==> config.mk <==
export PLATFORM = asap7
export DESIGN_NAME = fetch_decode_flat
export DESIGN_NICKNAME = d
export VERILOG_FILES = /design/src/rtl/fetch_decode_pkg.sv /design/src/rtl/fetch_decode_if.sv /design/src/rtl/fetch_decode_instr_field_decode.sv /design/src/rtl/fetch_decode.sv /design/src/flat_wrapper.sv
export SDC_FILE = /design/constraint.sdc
export NUM_CORES = 1
export LEC_CHECK = 0
export ABC_AREA = 1
export BUFFER_PORTS_ARGS = -buffer_cell BUFx3_ASAP7_75t_R
export CAP_MARGIN = 25
export CORE_UTILIZATION = 59
export CORNER = WC
export CTS_BUF_LIST = BUFx16f_ASAP7_75t_R
export CTS_CLUSTER_DIAMETER = 50
export DETAILED_ROUTE_END_ITERATION = 6
export PLACE_DENSITY = 0.87
export SLEW_MARGIN = 20
export SYNTH_ARGS = -nofsm -noshare
export SYNTH_HDL_FRONTEND = slang
export SYNTH_HIERARCHICAL = 1
export SYNTH_MINIMUM_KEEP_SIZE = 0
export SYNTH_SLANG_ARGS = --single-unit
==> constraint.sdc <==
# times in ps, capacitances in fF
create_clock -name clk -period 1030 [get_ports clk]
set_input_delay 154.5 -clock clk [delete_from_list [all_inputs] [get_ports clk]]
set_output_delay 154.5 -clock clk [all_outputs]
set_load 10 [all_outputs]
==> src/rtl/fetch_decode_pkg.sv <==
// Shared definitions for the fetch/decode front end: widths, opcodes,
// instruction field positions and the decoded-field bundle.
package fetch_decode_pkg;

   localparam int PC_W    = 6;
   localparam int INSTR_W = 16;
   localparam logic [PC_W-1:0] RESET_PC = '0;

   // instruction field bit positions
   localparam int OPC_MSB   = 15;
   localparam int OPC_LSB   = 11;
   localparam int AM_BIT    = 10;
   localparam int RD_MSB    = 9;
   localparam int RD_LSB    = 7;
   localparam int RS_MSB    = 6;
   localparam int RS_LSB    = 4;
   localparam int MADDR_MSB = 3;
   localparam int MADDR_LSB = 0;
   localparam int TGT_MSB   = PC_W - 1;
   localparam int TGT_LSB   = 0;

   localparam logic [4:0] OP_NOP   = 5'b00000;
   localparam logic [4:0] OP_ADD   = 5'b00001;
   localparam logic [4:0] OP_MUL   = 5'b00011;
   localparam logic [4:0] OP_INC   = 5'b00101;
   localparam logic [4:0] OP_STORE = 5'b01100;
   localparam logic [4:0] OP_JUMP  = 5'b01101;
   localparam logic [4:0] OP_BEQZ  = 5'b01110;
   localparam logic [4:0] OP_BPAR  = 5'b11000;
   localparam logic [4:0] OP_HALT  = 5'b11111;

   typedef struct packed {
      logic [4:0]      opcode;
      logic            am;
      logic [2:0]      rd;
      logic [2:0]      rs;
      logic [3:0]      mem_addr;
      logic [PC_W-1:0] instr_mem_addr;
      logic            is_branch;
      logic            is_halt;
   } dec_fields_t;

   // Branch-class opcodes stall the front end until write_back resolves them.
   function automatic logic is_branch_op(input logic [4:0] op);
      return (op == OP_JUMP) || (op == OP_BEQZ) || (op == OP_BPAR);
   endfunction

endpackage

==> src/rtl/fetch_decode_if.sv <==
// Bus bundle between the front end, instruction memory, write_back and
// the branch-resolution feedback path.
interface fetch_decode_if;
   import fetch_decode_pkg::*;

   logic               imem_en;
   logic [PC_W-1:0]    imem_addr;
   logic [INSTR_W-1:0] imem_rdata;

   logic               dec_valid;
   logic               dec_ready;
   logic [4:0]         opcode;
   logic               am;
   logic [2:0]         rd;
   logic [2:0]         rs;
   logic [3:0]         mem_addr;
   logic [PC_W-1:0]    instr_mem_addr;
   logic [PC_W-1:0]    pc_out;

   logic               wb_br_done;
   logic               wb_br_taken;
   logic [PC_W-1:0]    wb_br_target;

   logic               halted;

   modport master (
      output imem_en, imem_addr,
      input  imem_rdata,
      output dec_valid,
      input  dec_ready,
      output opcode, am, rd, rs, mem_addr, instr_mem_addr, pc_out,
      input  wb_br_done, wb_br_taken, wb_br_target,
      output halted
   );

   modport slave (
      input  imem_en, imem_addr,
      output imem_rdata,
      input  dec_valid,
      output dec_ready,
      input  opcode, am, rd, rs, mem_addr, instr_mem_addr, pc_out,
      output wb_br_done, wb_br_taken, wb_br_target,
      input  halted
   );

endinterface

==> src/rtl/fetch_decode_instr_field_decode.sv <==
// Combinational split of an instruction word into its fields plus a
// branch/halt classification used by the issue stage.
module fetch_decode_instr_field_decode
   import fetch_decode_pkg::*;
(
   input  logic [INSTR_W-1:0] instr,
   output dec_fields_t        fields
);

   // Field extraction; unknown opcodes pass through and classify as sequential.
   always_comb begin
      fields                = '0;
      fields.opcode         = instr[OPC_MSB:OPC_LSB];
      fields.am             = instr[AM_BIT];
      fields.rd             = instr[RD_MSB:RD_LSB];
      fields.rs             = instr[RS_MSB:RS_LSB];
      fields.mem_addr       = instr[MADDR_MSB:MADDR_LSB];
      fields.instr_mem_addr = instr[TGT_MSB:TGT_LSB];
      fields.is_branch      = is_branch_op(instr[OPC_MSB:OPC_LSB]);
      fields.is_halt        = (instr[OPC_MSB:OPC_LSB] == OP_HALT);
   end

endmodule

==> src/rtl/fetch_decode.sv <==
// Front end of the 8-bit core: fetches 16-bit instructions from a
// sync-read instruction memory, decodes them and offers the fields to
// write_back with a valid/ready handshake. Branches stall the front end
// until write_back reports the outcome.
//
//   state   | meaning
//   --------+---------------------------------------------------------
//   FETCH   | imem read strobe for pc
//   DECODE  | imem data arrives; capture fields and pc into output regs
//   ISSUE   | dec_valid high, fields held until dec_ready
//   BR_WAIT | branch issued; wait for wb_br_done to pick the next pc
//   HALT    | HALT issued; front end stopped until reset
module fetch_decode
   import fetch_decode_pkg::*;
(
   input  logic          clk,
   input  logic          rst_n,
   fetch_decode_if.master bus
);

   typedef enum logic [2:0] {
      S_FETCH   = 3'd0,
      S_DECODE  = 3'd1,
      S_ISSUE   = 3'd2,
      S_BR_WAIT = 3'd3,
      S_HALT    = 3'd4
   } state_t;

   state_t          state_q, state_d;
   logic [PC_W-1:0] pc_q, pc_d;
   logic [PC_W-1:0] pc_out_q, pc_out_d;
   dec_fields_t     fields_q, fields_d;
   dec_fields_t     rdata_fields;

   fetch_decode_instr_field_decode u_field_decode (
      .instr  (bus.imem_rdata),
      .fields (rdata_fields)
   );

   // State, pc and output-field registers; reset drops any in-flight read.
   always_ff @(posedge clk or negedge rst_n) begin
      if (!rst_n) begin
         state_q  <= S_FETCH;
         pc_q     <= RESET_PC;
         pc_out_q <= '0;
         fields_q <= '0;
      end else begin
         state_q  <= state_d;
         pc_q     <= pc_d;
         pc_out_q <= pc_out_d;
         fields_q <= fields_d;
      end
   end

   // Next-state, pc update and field capture.
   always_comb begin
      state_d  = state_q;
      pc_d     = pc_q;
      pc_out_d = pc_out_q;
      fields_d = fields_q;
      case (state_q)
         S_FETCH: begin
            state_d = S_DECODE;
         end
         S_DECODE: begin
            fields_d = rdata_fields;
            pc_out_d = pc_q;
            state_d  = S_ISSUE;
         end
         S_ISSUE: begin
            if (bus.dec_ready) begin
               if (fields_q.is_halt) begin
                  state_d = S_HALT;
               end else if (fields_q.is_branch) begin
                  state_d = S_BR_WAIT;
               end else begin
                  pc_d    = pc_q + PC_W'(1);
                  state_d = S_FETCH;
               end
            end
         end
         S_BR_WAIT: begin
            if (bus.wb_br_done) begin
               pc_d    = bus.wb_br_taken ? bus.wb_br_target : pc_q + PC_W'(1);
               state_d = S_FETCH;
            end
         end
         S_HALT: begin
            state_d = S_HALT;
         end
         default: begin
            state_d = S_FETCH;
         end
      endcase
   end

   // The reset state is FETCH, so the strobe is masked while reset is held
   // to keep every output low during reset.
   assign bus.imem_en        = rst_n & (state_q == S_FETCH);
   assign bus.imem_addr      = pc_q;
   assign bus.dec_valid      = (state_q == S_ISSUE);
   assign bus.halted         = (state_q == S_HALT);
   assign bus.opcode         = fields_q.opcode;
   assign bus.am             = fields_q.am;
   assign bus.rd             = fields_q.rd;
   assign bus.rs             = fields_q.rs;
   assign bus.mem_addr       = fields_q.mem_addr;
   assign bus.instr_mem_addr = fields_q.instr_mem_addr;
   assign bus.pc_out         = pc_out_q;

endmodule

==> src/flat_wrapper.sv <==
// flat-port wrapper written by rule: the top's interface ports become plain ports
module fetch_decode_flat import fetch_decode_pkg::*;
  (clk, rst_n, bus_imem_en, bus_imem_addr, bus_imem_rdata, bus_dec_valid, bus_dec_ready, bus_opcode, bus_am, bus_rd, bus_rs, bus_mem_addr, bus_instr_mem_addr, bus_pc_out, bus_wb_br_done, bus_wb_br_taken, bus_wb_br_target, bus_halted);
  fetch_decode_if bus_i ();
  input  logic clk;
  input  logic rst_n;
  output wire logic [$bits(bus_i.imem_en)-1:0] bus_imem_en;
  output wire logic [$bits(bus_i.imem_addr)-1:0] bus_imem_addr;
  input wire logic [$bits(bus_i.imem_rdata)-1:0] bus_imem_rdata;
  output wire logic [$bits(bus_i.dec_valid)-1:0] bus_dec_valid;
  input wire logic [$bits(bus_i.dec_ready)-1:0] bus_dec_ready;
  output wire logic [$bits(bus_i.opcode)-1:0] bus_opcode;
  output wire logic [$bits(bus_i.am)-1:0] bus_am;
  output wire logic [$bits(bus_i.rd)-1:0] bus_rd;
  output wire logic [$bits(bus_i.rs)-1:0] bus_rs;
  output wire logic [$bits(bus_i.mem_addr)-1:0] bus_mem_addr;
  output wire logic [$bits(bus_i.instr_mem_addr)-1:0] bus_instr_mem_addr;
  output wire logic [$bits(bus_i.pc_out)-1:0] bus_pc_out;
  input wire logic [$bits(bus_i.wb_br_done)-1:0] bus_wb_br_done;
  input wire logic [$bits(bus_i.wb_br_taken)-1:0] bus_wb_br_taken;
  input wire logic [$bits(bus_i.wb_br_target)-1:0] bus_wb_br_target;
  output wire logic [$bits(bus_i.halted)-1:0] bus_halted;
  assign bus_imem_en = bus_i.imem_en;
  assign bus_imem_addr = bus_i.imem_addr;
  assign bus_i.imem_rdata = bus_imem_rdata;
  assign bus_dec_valid = bus_i.dec_valid;
  assign bus_i.dec_ready = bus_dec_ready;
  assign bus_opcode = bus_i.opcode;
  assign bus_am = bus_i.am;
  assign bus_rd = bus_i.rd;
  assign bus_rs = bus_i.rs;
  assign bus_mem_addr = bus_i.mem_addr;
  assign bus_instr_mem_addr = bus_i.instr_mem_addr;
  assign bus_pc_out = bus_i.pc_out;
  assign bus_i.wb_br_done = bus_wb_br_done;
  assign bus_i.wb_br_taken = bus_wb_br_taken;
  assign bus_i.wb_br_target = bus_wb_br_target;
  assign bus_halted = bus_i.halted;
  fetch_decode u_core (.clk(clk), .rst_n(rst_n), .bus(bus_i));
endmodule
---- After elaboration in Yosys (flattened, before gate mapping) ----
Cells that the tools add are included.
storage, ports and cells
  flip-flop bits (word level) ............. 39
  input port bits ......................... 27
  output and inout bits ................... 37
  logic and storage cells ................. 42
operators by class
  add/sub/neg operators ................... 1
  eq/ne operators ......................... 12
  mux-type cells .......................... 11
  bitwise operators ....................... 1
  reductions and logical operators ........ 6
operators with widths
  operator               number
  $mux W6                5
  $pmux W3 S5            1
  $pmux W6 S2            1
  $eq A5 B4 Y1 const B   2
  $eq A5 B5 Y1 const B   2
  $mux W3                3
  $add A6 B1 Y6 const B  1
  $eq A3 B2 Y1 const B   2
  $ne A2 B2 Y1 const B   3
  $reduce_and A5 Y1      1
  $eq A3 B1 Y1 const B   1
  $eq A3 B3 Y1 const B   1
  $logic_not A3 Y1       1
  $logic_or A1 B1 Y1     2
  $mux W2                1
  $ne A2 B1 Y1 const B   1
  $reduce_and A2 Y1      1
  $reduce_bool A2 Y1     1
  $and A1 B1 Y1          1

---- Depth between registers and ports, before layout ----
Gate-level depths: netlist of the first run.
  depth after elaboration ................. 5
  mapped depth ............................ 8
  gate-level depth less buffers ........... 7

---- By module ----
Netlist of the first run, hierarchy kept.
by module, submodules not included
  module                           instances  cells an instance  area an instance (µm²)  seq. area each (µm²)
  fetch_decode                     1          234                32.572                  14.784
  fetch_decode_instr_field_decode  1          33                 2.814                   0.000

---- Worst setup path before layout of the first run ----
OpenSTA, ideal clock, no wires.
  path kind ............................... input to output
  start ................................... input rst_n
  end ..................................... output bus_imem_en
  data arrival time ....................... 261.3 ps
  required time ........................... 875.5 ps
  setup slack ............................. 614.2 ps
  stages on the path ...................... 1
  buffers on the path ..................... 0
  cells stage by stage .................... AND4x1
between the ends
  word-level cells in the longest chain between the ends .. 1
RTL lines
  item                RTL line            source
  start: declaration  flat_wrapper.sv:6   input logic rst_n;
  $and A1 B1 Y1       fetch_decode.sv:99  assign bus.imem_en = rst_n & (state_q == S_FETCH);
  end: declaration    flat_wrapper.sv:7   output wire logic [$bits(bus_i.imem_en)-1:0] bus_imem_en;
Every way passes these cells.

---- Worst setup path in the final report of the first run ----
Ends and elaborated chain as after synthesis.

==> impl_metrics.json, run 1 <==
{
  "status": "finished, final reports clean",
  "drc_errors": 0,
  "p_sw_mw": 0.140,
  "clkTransAtPathRegs_ps": 14,
  "crit_type": "in -> out",
  "dpl.hpwl_um": 414,
  "fmax_mhz": 1950,
  "first_global_vias": 2065,
  "crit_chain": "BUFx3, AND4x1, BUFx3",
  "syn_to_final_growth_pct": 17.8,
  "hold_path_class": "reg -> reg",
  "cts_max_level": 2,
  "setup_viol": 0,
  "critical-path-slowest-cell": "BUFx3",
  "critPathMaxStageDelay_ps": 86,
  "holdBufCountCts": 0,
  "port_buffers": 63,
  "drtPass1Iterations": 3,
  "antenna_left": 0,
  "seq_power_share": 0.261,
  "yosysTopAreaCell": "DFFASRHQNx1",
  "dieWidth_um": 9.74,
  "hold_slack_ps": 103,
  "worst_clock_skew_ps": 3.52,
  "yosys-top-cells-count": "44 x BUFx2, 41 x INVx1, 39 x DFFASRHQNx1",
  "synthFlopType": "DFFASRHQNx1",
  "synth_cell_type_count": 30,
  "cp_common_cell": "BUFx3",
  "internal_power_mw": 0.151,
  "rows": 28,
  "leakage_nw": 416,
  "rsz0062_at_grt": "false",
  "syn_area_um2": 35.4,
  "synthArstFlopShare": 1.00,
  "maxCapViolCount": 0,
  "yosysSeqAreaShare": 0.418,
  "postCtsSetupRepairBufs": 0,
  "grtUsageTotal": 0.0706,
  "required_ps": 876,
  "dieHeight_um": 9.74,
  "synth_most_common_cell": "BUFx2",
  "netSwitchingFraction": 0.480,
  "vias_per_cell": 5.52,
  "gr-total-overflow": 0,
  "start_kind": "input port",
  "drv_slew": 0,
  "power.density_cell_area_nw_per_um2": 7000,
  "synth_cells": 267,
  "critPathMaxFanout": 40,
  "totalWireLength_um": 527,
  "finalSetupTns_ps": 0,
  "slew_headroom": 0.423,
  "die_area_um2": 94.9,
  "cts_sinks": 39,
  "wire_per_inst_um": 1.38,
  "avgSynthCellArea_um2": 0.133,
  "place_congestion": 0.526,
  "cp.arrival_ps": 357,
  "tightest_slew_ps": 185,
  "pwr-share-comb": 0.603,
  "hold_viol": 0,
  "nets": 353,
  "grt_max_degree": 41,
  "synth_top_area_frac": 0.418,
  "cts_tree": "built",
  "insertion_delay_ps": 55,
  "coreArea_um2": 58.0,
  "start_util": 0.610,
  "period_share": 0.497,
  "ys_top_cells_by_area": "DFFASRHQNx1 42%, BUFx2 9.1%, OA21x2 7.5%",
  "clockRootBuffer": "BUFx16f",
  "drive_gt1_frac": 0.377,
  "numCtsBuffers": 5,
  "grt_pass1_wl_um": 884,
  "rrSetupSlack_ps": 557,
  "antenna_cells": 0,
  "first_iter_violations": 25,
  "ys_warn_count": 34,
  "synth-seq-cells": 39,
  "cts_buffer_depth": 2,
  "p_clk_frac": 0.137,
  "num_vias": 2109,
  "fin_crit_ps": 512,
  "irDropWorstVdd_mv": 1.84,
  "ctsResizeCount": 0,
  "end_kind": "output pin",
  "io_pins": 64
}
## metrics by stage
| stage | instances | power, mW | area, µm² | setup slack [ps] | utilization |
|---|---|---|---|---|---|
| after floorplan | 305 | 0.239 | 37.0 | 614 | - |
| after CTS | 382 | 0.293 | 41.7 | 514 | 0.719 |
| after detailed placement | 375 | 0.253 | 40.0 | 514 | 0.689 |
| after global routing | 382 | 0.300 | 41.7 | 506 | 0.719 |
| final | 382 | 0.292 | 41.7 | 518 | 0.719 |
| after global placement | 373 | 0.248 | 39.6 | 517 | 0.682 |
## cells by family (layout without fill, tap and decap cells)
logic type,count (synthesis),count (layout),share of synthesized area
buffers and inverters,97,118,0.192
AO/OA/AOI/OAI,54,54,0.164
other,1,39,0.00124
XOR/XNOR,4,4,0.0185
AND/OR/NAND/NOR,72,72,0.207
flip-flops,39,39,0.418
## power groups by stage
stage	clock [mW]	sequential, mW	combinational [mW]
final	0.0398	0.0760	0.176
after global routing	0.0411	0.0771	0.182
after CTS	0.0401	0.0760	0.177
after detailed placement	0	0.0763	0.177
after global placement	0	0.0759	0.172
after floorplan	0	0.0727	0.166
## layout by cell type (no fill, tap or decap), types with 2 or more instances in the layout
cell type / n
BUFx3: 63
INVx1: 41
DFFASRHQNx1: 39
TIEHIx1: 39
NAND2x1: 28
OA21x2: 26
NOR2x1: 20
OAI21x1: 14
AOI21x1: 7
BUFx16f: 5
NAND2x2: 5
AO21x2: 5
NAND3x1: 4
INVx2: 3
AND4x1: 3
AND3x1: 3
AND2x2: 3
INVx3: 2
NOR2x2: 2
XOR2x2: 2
AO21x1: 2
BUFx10: 2
BUFx2: 2
## sequential cells by signal (all words and copies together) (netlist names)
name / count
u_core/state_q: 3
u_core/bus.imem_addr: 6
u_core/bus.opcode: 5
u_core/bus.mem_addr: 4
u_core/fields_q: 2
u_core/bus.pc_out: 6
u_core/bus.am: 1
u_core/bus.rd: 3
u_core/bus.rs: 3
u_core/bus.instr_mem_addr: 6
## metal layers
metal | part of all wire | track usage | wire length (µm) | up-vias
M5 | 0.057 | 0.0330 | 30 | 0
M7 | 0 | 0 | 0 | -
M2 | 0.36 | 0.143 | 188 | 1108
M4 | 0.085 | 0.0274 | 45 | 43
M3 | 0.50 | 0.142 | 262 | 110
M6 | 0 | 0 | 0 | 0
M1 | - | - | - | 848
## worst max-delay path: cells and delay by family
family / cells / cell delay, ps
buf+inv: 2 / 135
simple gates: 1 / 65
## layout make-up
cell class                      instances  area, µm²
Tap cell                               56       1.63
Multi-Input combinational cell        130       13.8
Inverter                               44       2.00
Clock buffer                            5       1.60
Timing Repair Buffer                   67       6.07
Fill cell                             299       16.3
Tie cell                               39       1.71
Clock inverter                          2      0.117
Sequential cell                        39       14.8
## path summary, 6_finish.rpt
check                      depth (start not counted)                                     start                                  endpoint
max reg2reg                                        7             u_core/state_q[2]$_DFFE_PN0P_  u_core/bus.instr_mem_addr[3]$_DFFE_PN0P_
max in group asynchronous                          1                                     rst_n          u_core/bus.pc_out[1]$_DFFE_PN0P_
min reg2reg                                        2  u_core/bus.instr_mem_addr[2]$_DFFE_PN0P_  u_core/bus.instr_mem_addr[2]$_DFFE_PN0P_
max                                                3                                     rst_n                               bus_imem_en
min                                                2  u_core/bus.instr_mem_addr[2]$_DFFE_PN0P_  u_core/bus.instr_mem_addr[2]$_DFFE_PN0P_
min in group asynchronous                          1                                     rst_n          u_core/bus.opcode[0]$_DFFE_PN0P_
(Power assumes the default switching activity.)
==> inputs of run 2 (changes only) <==
CORE_UTILIZATION = 55   (was 59)
PLACE_DENSITY = 0.82   (was 0.87)
clock period = 490 ps   (was 1030 ps; I/O delays follow)
==> impl_metrics.json, run 2 (synthesis results as in run 1) <==
{
  "finalSetupTns_ps": 0,
  "period_share": 0.838,
  "num_vias": 2133,
  "vias_per_cell": 5.55,
  "rsz0062_at_grt": "false",
  "totalWireLength_um": 554,
  "antenna_left": 0,
  "leakage_nw": 408,
  "drc_errors": 0,
  "drtPass1Iterations": 4,
  "dieHeight_um": 10.0,
  "numCtsBuffers": 5,
  "rows": 29,
  "final_cells": 384,
  "routed-wl-m4_um": 50,
  "final_common_cell": "BUFx3",
  "antenna_cells": 0,
  "gr-total-overflow": 0,
  "layout_setup_ws_ps": 79.4,
  "end_kind": "flip-flop",
  "cts_tree": "built",
  "place_inst": 376,
  "regArea_um2": 14.8,
  "holdBufCountCts": 0,
  "drive_gt1_frac": 0.371,
  "slew_headroom": 0.534,
  "pre_cts_ws_ps": 85.5,
  "tightest_slew_ps": 149,
  "ff2ff_path_depth": 5,
  "grt_pass1_wl_um": 915,
  "port_buffers": 63,
  "first_iter_violations": 83,
  "insertion_delay_ps": 55,
  "setup_viol": 0,
  "status": "finished, final reports clean",
  "grt_max_degree": 32,
  "multi_input_area_um2": 13.8,
  "required_ps": 513,
  "start_kind": "flip-flop",
  "fmax_mhz": 2440,
  "postCtsSetupRepairBufs": 0,
  "die_area_um2": 100,
  "hold_path_class": "in -> async",
  "wl_m3_um": 262,
  "n_fill_cell": 376,
  "worst_clock_skew_ps": 2.69,
  "drv_slew": 0,
  "power.density_cell_area_nw_per_um2": 14600,
  "final_area_um2": 41.5,
  "clkTransAtPathRegs_ps": 15,
  "syn_to_final_growth_pct": 17.2,
  "cp.arrival_ps": 433,
  "layout.cells.most_common_list": "65 x BUFx3, 43 x INVx1, 39 x DFFASRHQNx1, 39 x TIEHIx1, 28 x NAND2x1",
  "wire_per_inst_um": 1.44,
  "nets": 352,
  "hold_slack_ps": 23.7,
  "irDropWorstVdd_mv": 4.23,
  "finalPower_mw": 0.607,
  "hold_viol": 0,
  "utilization": 0.663,
  "grtUsageTotal": 0.0711,
  "coreArea_um2": 62.6,
  "critPathMaxFanout": 31,
  "cts_max_level": 2,
  "io_pins": 64,
  "cts_buffer_depth": 2,
  "wl_m2_um": 201,
  "dieWidth_um": 10.0,
  "place_congestion": 0.512,
  "start_util": 0.565,
  "clockRootBuffer": "BUFx16f",
  "first_global_vias": 2061,
  "crit_type": "reg -> reg",
  "fin_crit_ps": 411,
  "ctsResizeCount": 0,
  "dpl.hpwl_um": 433,
  "cts_sinks": 39,
  "highest-signal-layer": "M5",
  "maxCapViolCount": 0,
  "postPlaceCellArea_um2": 39.7
}
[run 2: cell types whose count changed in the layout (fill, tap and decap cells not counted), sizes merged]
cell / delta
INV: +1
BUF: -1
[run 2: routing by layer]
| layer | track usage | vias up |
|---|---|---|
| M1 | - | 848 |
| M2 | 0.150 | 1125 |
| M3 | 0.136 | 116 |
| M4 | 0.0278 | 44 |
| M5 | 0.0374 | 0 |
| M6 | 0 | 0 |
| M7 | 0 | - |
[run 2: final timing paths]
path	from	end	slack, ps
worst max-delay path	u_core/state_q[2]$_DFFE_PN0P_	u_core/bus.mem_addr[3]$_DFFE_PN0P_	79
worst min-delay path	rst_n	u_core/state_q[2]$_DFFE_PN0P_	24
worst max register to register	u_core/state_q[2]$_DFFE_PN0P_	u_core/bus.mem_addr[3]$_DFFE_PN0P_	79
worst min register to register	u_core/bus.opcode[3]$_DFFE_PN0P_	u_core/bus.opcode[3]$_DFFE_PN0P_	104
max in group asynchronous	rst_n	u_core/bus.instr_mem_addr[1]$_DFFE_PN0P_	333
min in group clk	bus_wb_br_target[0]	u_core/bus.imem_addr[0]$_DFFE_PN0P_	51
[run 2: area by class of cell]
cell class	instances	area share
multi-input cells	130	0.332
tie cells	39	0.0411
clock inverters	3	0.00352
well taps	58	0.0408
clock buffers	5	0.0387
flip-flops and latches	39	0.357
repair buffers	66	0.139
inverters	44	0.0482
[run 2: power breakdown]
group / internal [mW] / leakage [nW] / switching [mW]
logic: 0.129 / 276 / 0.233
clock network: 0.0559 / 36.8 / 0.0290
registers: 0.127 / 95.7 / 0.0331
[run 2: worst max-delay path, cell delays in order (launching register included)]
cell	delay (ps)
DFFASRHQNx1	144
INVx3	31
OR3x1	53
BUFx3	74
NAND2x1	33
OA21x2	37
